## src/rtl/color_cycle_ctrl.sv

```systemverilog
// Frame-synchronous enable sequencer for the color cycle counter.
// Produces one-clock cycle_en pulses on vsync falling edges in RUN, STEP and counted BURST modes.
module color_cycle_ctrl #(
   parameter int DIV_W   = 4,
   parameter int BURST_W = 8
) (
   input  logic               clk,
   input  logic               reset,
   input  logic               vsync,
   input  logic [1:0]         mode,
   input  logic [DIV_W-1:0]   rate,
   input  logic               step_req,
   input  logic               start,
   input  logic [BURST_W-1:0] burst_len,
   output logic               cycle_en,
   output logic               busy,
   output logic               done,
   output logic [BURST_W-1:0] steps_left
);

   localparam logic [1:0] M_OFF   = 2'b00;
   localparam logic [1:0] M_RUN   = 2'b01;
   localparam logic [1:0] M_STEP  = 2'b10;
   localparam logic [1:0] M_BURST = 2'b11;

   // BURST is the active burst; the burst-idle sub-state is IDLE with mode=BURST
   typedef enum logic [1:0] {IDLE, RUN, STEP, BURST} state_t;

   state_t             state, state_nxt;
   logic               vsync_q;
   logic [1:0]         mode_q;
   logic [DIV_W-1:0]   div_cnt, div_nxt;
   logic               pending, pending_nxt;
   logic               cycle_en_nxt, busy_nxt, done_nxt;
   logic [BURST_W-1:0] steps_nxt;
   logic               tick, mode_chg, div_hit;

   assign tick     = vsync_q & ~vsync;
   assign mode_chg = (mode != mode_q);
   assign div_hit  = (div_cnt == rate);

   // mode_q resets to OFF so any non-OFF mode after reset is seen as a change
   // and enters its state with a cleared divider.
   always_ff @(posedge clk) begin
      if (reset) begin
         state      <= IDLE;
         vsync_q    <= 1'b1;
         mode_q     <= M_OFF;
         div_cnt    <= '0;
         pending    <= 1'b0;
         cycle_en   <= 1'b0;
         busy       <= 1'b0;
         done       <= 1'b0;
         steps_left <= '0;
      end else begin
         state      <= state_nxt;
         vsync_q    <= vsync;
         mode_q     <= mode;
         div_cnt    <= div_nxt;
         pending    <= pending_nxt;
         cycle_en   <= cycle_en_nxt;
         busy       <= busy_nxt;
         done       <= done_nxt;
         steps_left <= steps_nxt;
      end
   end

   always_comb begin
      state_nxt    = state;
      div_nxt      = div_cnt;
      pending_nxt  = pending;
      cycle_en_nxt = 1'b0;
      busy_nxt     = busy;
      done_nxt     = 1'b0;
      steps_nxt    = steps_left;

      if (mode_chg) begin
         // abort whatever was in flight; no pulse and no done on a mode change
         div_nxt     = '0;
         pending_nxt = 1'b0;
         busy_nxt    = 1'b0;
         steps_nxt   = '0;
         case (mode)
            M_RUN:   state_nxt = RUN;
            M_STEP:  state_nxt = STEP;
            default: state_nxt = IDLE;
         endcase
      end else begin
         unique case (state)
            IDLE: begin
               if (mode == M_BURST && start) begin
                  if (burst_len == '0) begin
                     done_nxt = 1'b1;
                  end else begin
                     steps_nxt = burst_len;
                     div_nxt   = '0;
                     busy_nxt  = 1'b1;
                     state_nxt = BURST;
                  end
               end
            end
            RUN: begin
               if (tick) begin
                  if (div_hit) begin
                     cycle_en_nxt = 1'b1;
                     div_nxt      = '0;
                  end else begin
                     div_nxt = div_cnt + 1'b1;
                  end
               end
            end
            STEP: begin
               // a request landing on a tick only arms the following tick
               if (tick && pending) begin
                  cycle_en_nxt = 1'b1;
                  pending_nxt  = 1'b0;
                  busy_nxt     = 1'b0;
               end else if (step_req && !pending) begin
                  pending_nxt = 1'b1;
                  busy_nxt    = 1'b1;
               end
            end
            BURST: begin
               if (tick) begin
                  if (div_hit) begin
                     div_nxt = '0;
                     if (steps_left != '0) begin
                        cycle_en_nxt = 1'b1;
                        steps_nxt    = steps_left - 1'b1;
                     end
                     if (steps_left <= BURST_W'(1)) begin
                        done_nxt  = 1'b1;
                        busy_nxt  = 1'b0;
                        state_nxt = IDLE;
                     end
                  end else begin
                     div_nxt = div_cnt + 1'b1;
                  end
               end
            end
         endcase
      end
   end

endmodule

```

## config.mk

```make
export PLATFORM = asap7
export DESIGN_NAME = color_cycle_ctrl
export DESIGN_NICKNAME = d
export VERILOG_FILES = /design/src/rtl/color_cycle_ctrl.sv
export SDC_FILE = /design/constraint.sdc
export NUM_CORES = 1
export LEC_CHECK = 0
export BUFFER_PORTS_ARGS = -buffer_cell BUFx2_ASAP7_75t_R
export CAP_MARGIN = 20
export CORE_MARGIN = 1
export CORE_UTILIZATION = 56
export CORNER = BC
export CTS_BUF_LIST = BUFx16f_ASAP7_75t_R
export DETAILED_ROUTE_END_ITERATION = 12
export PLACE_DENSITY = 0.84
export REMOVE_ABC_BUFFERS = 1
export SLEW_MARGIN = 20
export SYNTH_ARGS = -nofsm -noshare
export SYNTH_HDL_FRONTEND = slang
export SYNTH_SLANG_ARGS = --single-unit
```

## constraint.sdc

```tcl
# times in ps, capacitances in fF
create_clock -name clk -period 269 [get_ports clk]
set_input_delay 67.25 -clock clk [delete_from_list [all_inputs] [get_ports clk]]
set_output_delay 67.25 -clock clk [all_outputs]
set_load 10 [all_outputs]
```

# Word-level counts from Yosys, hierarchy flattened
# Cells that the tools add are included.
# totals
register_bits	21
# op_classes
n_addsub	2
n_lt_le_gt_ge	1
eq_ne	21
mux	40
n_bitwise	2
n_reduce_logical	19
# op_table
operator	count
2-to-1 mux 8 bit	5
2-to-1 mux 1 bit	18
inequality test 3 bit (second input constant)	6
2-to-1 mux 4 bit	4
case mux 8 bit (2 select lines)	1
2-to-1 mux 2 bit	6
inequality test 2 bit (second input constant)	6
AND reduction 6 bit	2
equality test 2 bit (second input constant)	4
<= comparator 8 x 1 -> 1 bit (second input constant)	1
logical NOT 8 bit	1
case mux 2 bit (2 select lines)	2
case mux 4 bit (2 select lines)	1
nonzero test 8 bit	1
subtractor 8 x 1 -> 8 bit (second input constant)	1
AND reduction 7 bit	1
case mux 1 bit (3 select lines)	2
nonzero test 2 bit	3
nonzero test 3 bit	2
adder 4 x 1 -> 4 bit (second input constant)	1
equality test 2 x 1 -> 1 bit (second input constant)	2
equality test 4 bit	1
AND reduction 4 bit	1
OR reduction 2 bit	2
9 further kinds	11

# Longest topological paths before layout
# Gate-level depths: netlist of the first run.
# logic_depth
word_depth	6
mapped_depth	7
mapped_depth_nobuf	5

# Least setup slack after synthesis of the first run
# No wires, ideal clock.
# synth_timing
path_kind	in2reg
from	input rate[3]
to	register steps_left[7]
setup_ps	10.1
arrival_time_ps	211.7
setup_slack_ps	47.2
stages	6
cell_sequence	XNOR2x2 -> OR5x1 -> OA21x2 -> BUFx6f -> OR4x1 -> OA211x2
# synth_between
elab_chain_len	3
# synth_rtl
element	line_no	rtl
start, declared	11	input logic [DIV_W-1:0] rate,
equality test 4 bit	40	assign div_hit = (div_cnt == rate);
inequality test 2 bit (no source line)	-	
AND reduction 6 bit (no source line)	-	
end signal, assigned	64	steps_left <= steps_nxt;
end, declared	18	output logic [BURST_W-1:0] steps_left
# No other way between the ends.
# A chain may end at the register's enable or synchronous reset.

# Worst setup path in the final report of the first run
# layout_timing
from	register div_cnt[0]
to	register steps_left[7]
# layout_between
elab_chain_len	3
# layout_rtl
element	line_no	rtl
start, declared	32	logic [DIV_W-1:0] div_cnt, div_nxt;
start signal, assigned	59	div_cnt <= div_nxt;
equality test 4 bit	40	
inequality test 2 bit (no source line)	-	
AND reduction 6 bit (no source line)	-	
# No other way between the ends.

==> flow_summary.json, run 1 <==
{
  "status": "finished clean",
  "critPathArrivalTime_ps": 238,
  "async_reset_ff_frac": 0,
  "whs_ps": 55.2,
  "cts_num_sinks": 21,
  "wl_per_cell_um": 1.67,
  "cts_buffer_depth": 2,
  "p_leak_nw": 17.4,
  "ys_seq_area_frac": 0.274,
  "grt_max_degree": 14,
  "syn_area_per_cell_um2": 0.124,
  "place.gp.congestion": 0.532,
  "cts-root-buf": "BUFx16f",
  "clkTransAtPathRegs_ps": 9,
  "mappedNetlistArea_um2": 22.4,
  "slew_headroom": 0.833,
  "drt-vias-per-instance": 6.74,
  "wl_um": 427,
  "critPathKind": "reg2reg",
  "drcViolationCount": 0,
  "drive_gt1_frac": 0.431,
  "cp_top_family": "simple AND/OR/NAND/NOR gates",
  "portBuffers": 29,
  "cp-start-kind": "register",
  "grt_use_m4": 0.0244,
  "clkLatencyLatePin_ps": 29,
  "ys.flop_type": "DFFHQNx1",
  "ir_drop_v": 0.00518,
  "worstPathMaxFanout": 12,
  "fin_skew_ps": 1.19,
  "core-area_um2": 38.9,
  "synthCells": 181,
  "area_growth_syn_to_layout_pct": 17.7,
  "cp-end-kind": "register",
  "synth_seq_cells": 21,
  "drt-initial-drc-count": 14,
  "layout_common_cells": "BUFx2 (29), INVx1 (22), DFFHQNx1 (21)",
  "die_h_um": 8.32,
  "cts_resized": 0,
  "max_freq_mhz": 4710,
  "tritoncts": "built",
  "finalCriticalPeriod_ps": 213,
  "critPathRequiredTime_ps": 294,
  "die_x_um": 8.32,
  "die_area_um2": 69.2,
  "hpwlAfterDp_um": 338,
  "hold_viol": 0,
  "crit_path_start": "div_cnt[0]",
  "grt_pass1_wl_um": 694,
  "grt_usage": 0.0792,
  "fin_tns_setup_ps": 0,
  "yosys.area_share.xor_xnor": 0.117,
  "synthSimpleGateAreaFrac": 0.325,
  "initial_utilization": 0.575,
  "min_period_over_period": 0.790,
  "fin_nets": 229,
  "regToRegStartpoint": "div_cnt[0]",
  "rr_worst_depth": 5,
  "min_path_cells": 2,
  "synth-adder-area-share": 0,
  "vias": 1718,
  "slowest_delay_ps": 56,
  "ant_nets": 0,
  "drtPass1Iterations": 2,
  "yosysWarnings": 1,
  "synth_comb_area_leader": "simple AND/OR/NAND/NOR gates",
  "cts_max_level": 1,
  "mostFrequentLayoutCell": "BUFx2",
  "overflow": 0,
  "path_depth": 5,
  "max_cap_viol_count": 0,
  "hp-start": "steps_left[6]",
  "postCtsSetupBuffers": 0,
  "use_m3": 0.171,
  "antenna_cells": 0,
  "rsz0062_at_grt": "false",
  "hold_buffers": 0,
  "cts_buffers": 3,
  "worst_pin_slew_ps": 53.6,
  "setup_violations": 0,
  "busiest_layer": "M3",
  "synth_compound_area_frac": 0.209,
  "fp-row-count": 23,
  "slowest_stage": "DFFHQNx1",
  "path_buf_inv": 0,
  "p_per_area_nw_per_um2": 12900,
  "ios": 30,
  "ys_types": 33,
  "hold_path_class": "reg2reg",
  "drv_slew": 0,
  "path_cells": "XNOR2x1 > OR5x1 > OA21x2 > OR4x1 > OA211x2",
  "grt_pass1_vias": 1661,
  "grt_util_m2": 0.159
}
## worst paths after layout
path	slack (ps)	end
max	56	steps_left[7]
min	55	steps_left[6]
min reg2reg	55	steps_left[6]
max reg2reg	56	steps_left[7]
## sequential cells by signal, summed over array words and instances (netlist names)
register	flops
mode_q	2
cycle_en	1
steps_left	8
state	2
pending	1
vsync_q	1
done	1
div_cnt	4
busy	1
## cells in the mapped netlist (2+ instances only)
cell type  count  share of area
DFFHQNx1      21           0.27
OR4x1          3          0.014
NAND2x1        5          0.020
NOR2x1         6          0.023
AND4x1         3          0.014
BUFx3          3          0.012
XNOR2x2        5          0.036
XOR2x2         8          0.057
INVx1         21          0.041
AND5x1         4          0.021
AO22x2         3          0.020
AO221x2        3          0.022
BUFx6f         2          0.013
AO21x1        16          0.063
XNOR2x1        3          0.023
OA211x2        4          0.021
BUFx2          3         0.0098
AND5x2         2          0.026
AOI21x1        3          0.016
NOR3x1         2          0.014
OA21x2         4          0.018
AND3x1        10          0.039
OR3x1         11          0.043
OR2x2          8          0.031
OAI21x1        5          0.026
AND2x2        16          0.063
## power breakdown
group          internal [W]  switching, W
sequential         0.000122    0.00000358
clock              0.000103     0.0000481
combinational     0.0000327     0.0000306
## cells by family (layout without fill, tap and decap cells)
kind of cell | after synthesis | in the layout
simple gates | 73 | 73
compound gates | 42 | 42
buf+inv | 29 | 57
flops | 21 | 21
xor+xnor | 16 | 16
## routing by layer
| layer | routed length, µm | vias to the layer above |
|---|---|---|
| M1 | - | 685 |
| M2 | 145 | 914 |
| M3 | 223 | 98 |
| M4 | 41 | 21 |
| M5 | 16 | 0 |
| M6 | 0 | 0 |
| M7 | 0 | - |
## worst reg2reg max path: stages (launching register included)
cell and delay (ps):
DFFHQNx1 56, XNOR2x1 25, OR5x1 40, OA21x2 33
OR4x1 29, OA211x2 26
## metrics by stage
| step | total power, W | setup slack, ps | area, µm² | instances | util |
|---|---|---|---|---|---|
| 2_1_floorplan | 0.000176 | 49.4 | 21.6 | 173 | - |
| 3_3_place_gp | 0.000190 | 31.2 | 25.3 | 251 | 0.651 |
| 3_5_place_dp | 0.000191 | 29.7 | 25.3 | 251 | 0.651 |
| 4_1_cts | 0.000339 | 57.5 | 26.3 | 255 | 0.677 |
| 5_1_grt | 0.000346 | 51.1 | 26.3 | 255 | 0.677 |
| 6_report | 0.000340 | 56.5 | 26.3 | 255 | 0.677 |
## cell type report
type | count | area [µm²]
inverters | 21 | 0.919
clock inverters | 1 | 0.0437
clock buffers | 3 | 0.962
fillers | 195 | 12.6
multi-input cells | 131 | 14.6
well taps | 46 | 1.34
repair buffers | 32 | 2.38
flip-flops and latches | 21 | 6.12
No activity file was read; power rests on OpenSTA's default activity.
==> run 2: changes to the inputs <==
- clock period: 269 -> 210 ps (I/O delays scaled with it)
==> run 2 against run 1 <==
  * Clock skew increased by 1.0 ps
  * Utilization increased by 4.7 points
  * Critical endpoint unchanged
  * Highest routed layer unchanged
  * Via count increased by 4.9%
  * Fmax increased by 10%
  * Combinational power increased by 43%
==> flow_summary.json, run 2 (synthesis gave the netlist of run 1 again) <==
{
  "whs_ps": 41.3,
  "portBuffers": 29,
  "hold_buffers": 0,
  "drive_gt1_frac": 0.483,
  "slowest_stage": "DFFHQNx1",
  "fp-row-count": 23,
  "overflow": 0,
  "hold_viol": 0,
  "initial_utilization": 0.575,
  "reg.largest.list": "steps_left x8, div_cnt x4",
  "cts_buffers": 3,
  "path_buf_inv": 0,
  "m2_length_um": 151,
  "drcViolationCount": 0,
  "cp_top_family": "simple AND/OR/NAND/NOR gates",
  "critPathKind": "reg2reg",
  "critPathArrivalTime_ps": 217,
  "grt_pass1_vias": 1787,
  "hold_path_class": "in2reg",
  "setup_violations": 0,
  "path_cells": "XNOR2x2 > OR5x1 > OA21x2 > OR4x1 > OA211x2",
  "drt-vias-per-instance": 6.53,
  "worstPathMaxFanout": 11,
  "finalCriticalPeriod_ps": 193,
  "cts_max_level": 1,
  "ios": 30,
  "cts-root-buf": "BUFx16f",
  "max_freq_mhz": 5190,
  "grt_usage": 0.0867,
  "die_x_um": 8.32,
  "antenna_cells": 0,
  "wl_m4_um": 42,
  "drtPass1Iterations": 2,
  "fin_nets": 250,
  "hpwlAfterDp_um": 380,
  "cts_resized": 0,
  "fin_skew_ps": 2.19,
  "layout_common_cells": "BUFx2 (29), BUFx3 (24), INVx1 (22)",
  "postCtsSetupBuffers": 0,
  "area_growth_syn_to_layout_pct": 25.9,
  "rsz0062_at_grt": "false",
  "slowest_delay_ps": 41,
  "cp-start-kind": "register",
  "final_area_um2": 28.2,
  "drt-initial-drc-count": 28,
  "grt_pass1_wl_um": 754,
  "place.gp.congestion": 0.578,
  "die_area_um2": 69.2,
  "min_period_over_period": 0.917,
  "die_h_um": 8.32,
  "wl_per_cell_um": 1.68,
  "cts_buffer_depth": 2,
  "critPathRequiredTime_ps": 235,
  "worst_pin_slew_ps": 49.2,
  "ir_drop_v": 0.00681,
  "largest-register": "steps_left",
  "clkLatencyLatePin_ps": 30,
  "tritoncts": "built",
  "p_leak_nw": 19.9,
  "cp-end-kind": "register",
  "cts_num_sinks": 21,
  "wl_um": 465,
  "status": "finished clean",
  "postPlaceCellArea_um2": 27.1,
  "nFillCells": 214,
  "p_per_area_nw_per_um2": 15700,
  "grt_max_degree": 14,
  "slew_headroom": 0.846,
  "mostFrequentLayoutCell": "BUFx2",
  "ant_nets": 0,
  "largest_reg_flops": 8,
  "routed-wl-m3_um": 252,
  "drv_slew": 0,
  "max_cap_viol_count": 0,
  "clkTransAtPathRegs_ps": 10,
  "vias": 1802,
  "core-area_um2": 38.9
}
-- run 2: final cells by class --
cell class              count  area, µm²  area share
clock buffers               3      0.962      0.0342
clock inverters             1     0.0437     0.00155
inverters                  21      0.919      0.0326
multi-input cells         131       14.6       0.517
flip-flops and latches     21       6.12       0.218
well taps                  46       1.34      0.0476
repair buffers             53       4.21       0.150
-- run 2: path summary, 6_finish.rpt --
check	from	endpoint	slack [ps]	cells past startpoint
worst max register to register	div_cnt[3]	steps_left[7]	17	5
worst max-delay path	div_cnt[3]	steps_left[7]	17	5
worst min register to register	steps_left[6]	steps_left[6]	54	2
worst min-delay path	reset	vsync_q	41	2
-- run 2: stage by stage --
stage / util / total power, W / TNS (ps) / setup WS (ps) / std cells
finish: 0.724 / 0.000442 / 0 / 17.4 / 276
global route: 0.724 / 0.000450 / 0 / 14.8 / 276
CTS: 0.724 / 0.000441 / 0 / 19.8 / 276
detailed placement: 0.698 / 0.000253 / -24.1 / -7.41 / 272
global placement: 0.698 / 0.000252 / -5.46 / -4.59 / 272
floorplan: - / 0.000226 / 0 / 4.49 / 173
-- run 2: metal layers --
metal / up-vias / global-route usage / part of all wire
M1: 726 / - / -
M6: 0 / 0 / 0
M4: 23 / 0.0250 / 0.090
M5: 0 / 0.0275 / 0.041
M2: 947 / 0.160 / 0.32
M3: 106 / 0.204 / 0.54
M7: - / 0 / 0
-- run 2: power breakdown --
group | total [W] | leakage (nW) | switching (W) | internal, W
sequential | 0.000160 | 3.42 | 0.00000353 | 0.000156
combinational | 0.0000906 | 15.5 | 0.0000425 | 0.0000481
clock | 0.000192 | 0.995 | 0.0000604 | 0.000132
==> run 3: changes to the inputs <==
- clock period: 210 -> 195 ps (I/O delays scaled with it)
==> run 3 against run 2 <==
  * Sequential power increased by 7%
  * First-iteration DRC count decreased by 25%
  * Critical path depth unchanged
  * Critical endpoint unchanged
==> flow_summary.json, run 3 (synthesis gave the netlist of run 1 again) <==
{
  "die_x_um": 8.32,
  "die_area_um2": 69.2,
  "crit_path_start": "div_cnt[3]",
  "drtPass1Iterations": 2,
  "core-area_um2": 38.9,
  "ios": 30,
  "overflow": 0,
  "fin_nets": 254,
  "fin_skew_ps": 1.82,
  "largest-register": "steps_left",
  "min_period_over_period": 0.976,
  "drt-vias-per-instance": 6.61,
  "whs_ps": 37.4,
  "drive_gt1_frac": 0.491,
  "area_growth_syn_to_layout_pct": 28.0,
  "wl_per_cell_um": 1.69,
  "rsz0062_at_grt": "false",
  "reg.largest.list": "steps_left x8, div_cnt x4",
  "antenna_cells": 0,
  "fp-row-count": 23,
  "fin_tns_setup_ps": 0,
  "cp-start-kind": "register",
  "cp-end-kind": "register",
  "die_h_um": 8.32,
  "p_per_area_nw_per_um2": 16700,
  "hold_viol": 0,
  "critPathRequiredTime_ps": 220,
  "largest_reg_flops": 8,
  "layout_common_cells": "BUFx2 (29), BUFx3 (26), INVx1 (22)",
  "initial_utilization": 0.575,
  "vias": 1851,
  "grt_usage": 0.0895,
  "cts_buffers": 3,
  "worstPathMaxFanout": 11,
  "wl_um": 474,
  "max_cap_viol_count": 0,
  "worst_pin_slew_ps": 40.7,
  "cts_num_sinks": 21,
  "status": "finished clean",
  "grt_max_degree": 13,
  "dp.cells": 276,
  "cts-root-buf": "BUFx16f",
  "postPlaceCellArea_um2": 27.6,
  "rr_worst_depth": 5,
  "mostFrequentLayoutCell": "BUFx2",
  "place.gp.congestion": 0.557,
  "ant_nets": 0,
  "cts_max_level": 1,
  "finalCriticalPeriod_ps": 190,
  "fin_cells": 280,
  "slew_headroom": 0.873,
  "tritoncts": "built",
  "hold_path_class": "in2reg",
  "cts_resized": 0,
  "grt_pass1_vias": 1842,
  "regToRegStartpoint": "div_cnt[3]",
  "final_area_um2": 28.6,
  "setup_violations": 0,
  "max_freq_mhz": 5250,
  "grt_pass1_wl_um": 783,
  "hold_buffers": 0,
  "crit_end": "steps_left[7]",
  "drcViolationCount": 0,
  "rr_endpoint": "steps_left[7]",
  "critPathKind": "reg2reg",
  "drv_slew": 0,
  "cts_buffer_depth": 2,
  "critPathArrivalTime_ps": 215,
  "hpwlAfterDp_um": 391,
  "postCtsSetupBuffers": 0,
  "r2r_setup_slack_ps": 5,
  "drt-initial-drc-count": 21,
  "ir_drop_v": 0.00748,
  "p_leak_nw": 20.5,
  "portBuffers": 29,
  "clkLatencyLatePin_ps": 29,
  "clkTransAtPathRegs_ps": 10
}
## run 3: cell types whose count changed in the layout (fill, tap and decap cells not counted), sizes merged
cell and change:
BUF +4
## run 3: critical path: stages (launching register included)
cell      delay, ps
DFFHQNx1         40
XNOR2x2          28
OR5x1            34
OA21x2           30
OR4x1            27
OA211x2          25
## run 3: final cells by class
cell class                      instances  area, µm²
Multi-Input combinational cell        131       14.6
Fill cell                             195       10.3
Sequential cell                        21       6.12
Timing Repair Buffer                   57       4.68
Tap cell                               46       1.34
Clock buffer                            3      0.962
Inverter                               21      0.919
Clock inverter                          1     0.0437
## run 3: report_power, final
group	switching [W]	leakage (nW)	internal [W]
combinational	0.0000459	16.0	0.0000546
clock	0.0000648	0.995	0.000142
sequential	0.00000410	3.42	0.000168
total	0.000115	20.5	0.000364
## run 3: layer usage
layer	global-route usage	share of wire	wire length [µm]	vias up
M5	0.0295	0.042	20	0
M4	0.0274	0.10	48	25
M1	-	-	-	735
M7	0	0	0	-
M3	0.207	0.53	253	127
M2	0.167	0.32	152	964
M6	0	0	0	0
## run 3: worst min-delay path by stage
| stage | start | to | slack, ps | depth (start not counted) |
|---|---|---|---|---|
| 2_1_floorplan | mode[0] | mode_q[0] | 52 | 1 |
| 3_3_place_gp | steps_left[6] | steps_left[6] | 53 | 2 |
| 3_5_place_dp | steps_left[6] | steps_left[6] | 53 | 2 |
| 4_1_cts | reset | vsync_q | 39 | 2 |
| 5_1_grt | reset | vsync_q | 37 | 2 |
| 6_report | reset | vsync_q | 37 | 2 |
## run 3: through the flow
| stage | total power [W] | worst slack (ps) | util |
|---|---|---|---|
| finish | 0.000479 | 4.60 | 0.736 |
| global route | 0.000487 | 1.50 | 0.736 |
| CTS | 0.000479 | 6.07 | 0.736 |
| detailed placement | 0.000276 | -19.4 | 0.710 |
| global placement | 0.000274 | -16.8 | 0.710 |
| floorplan | 0.000243 | -10.5 | - |
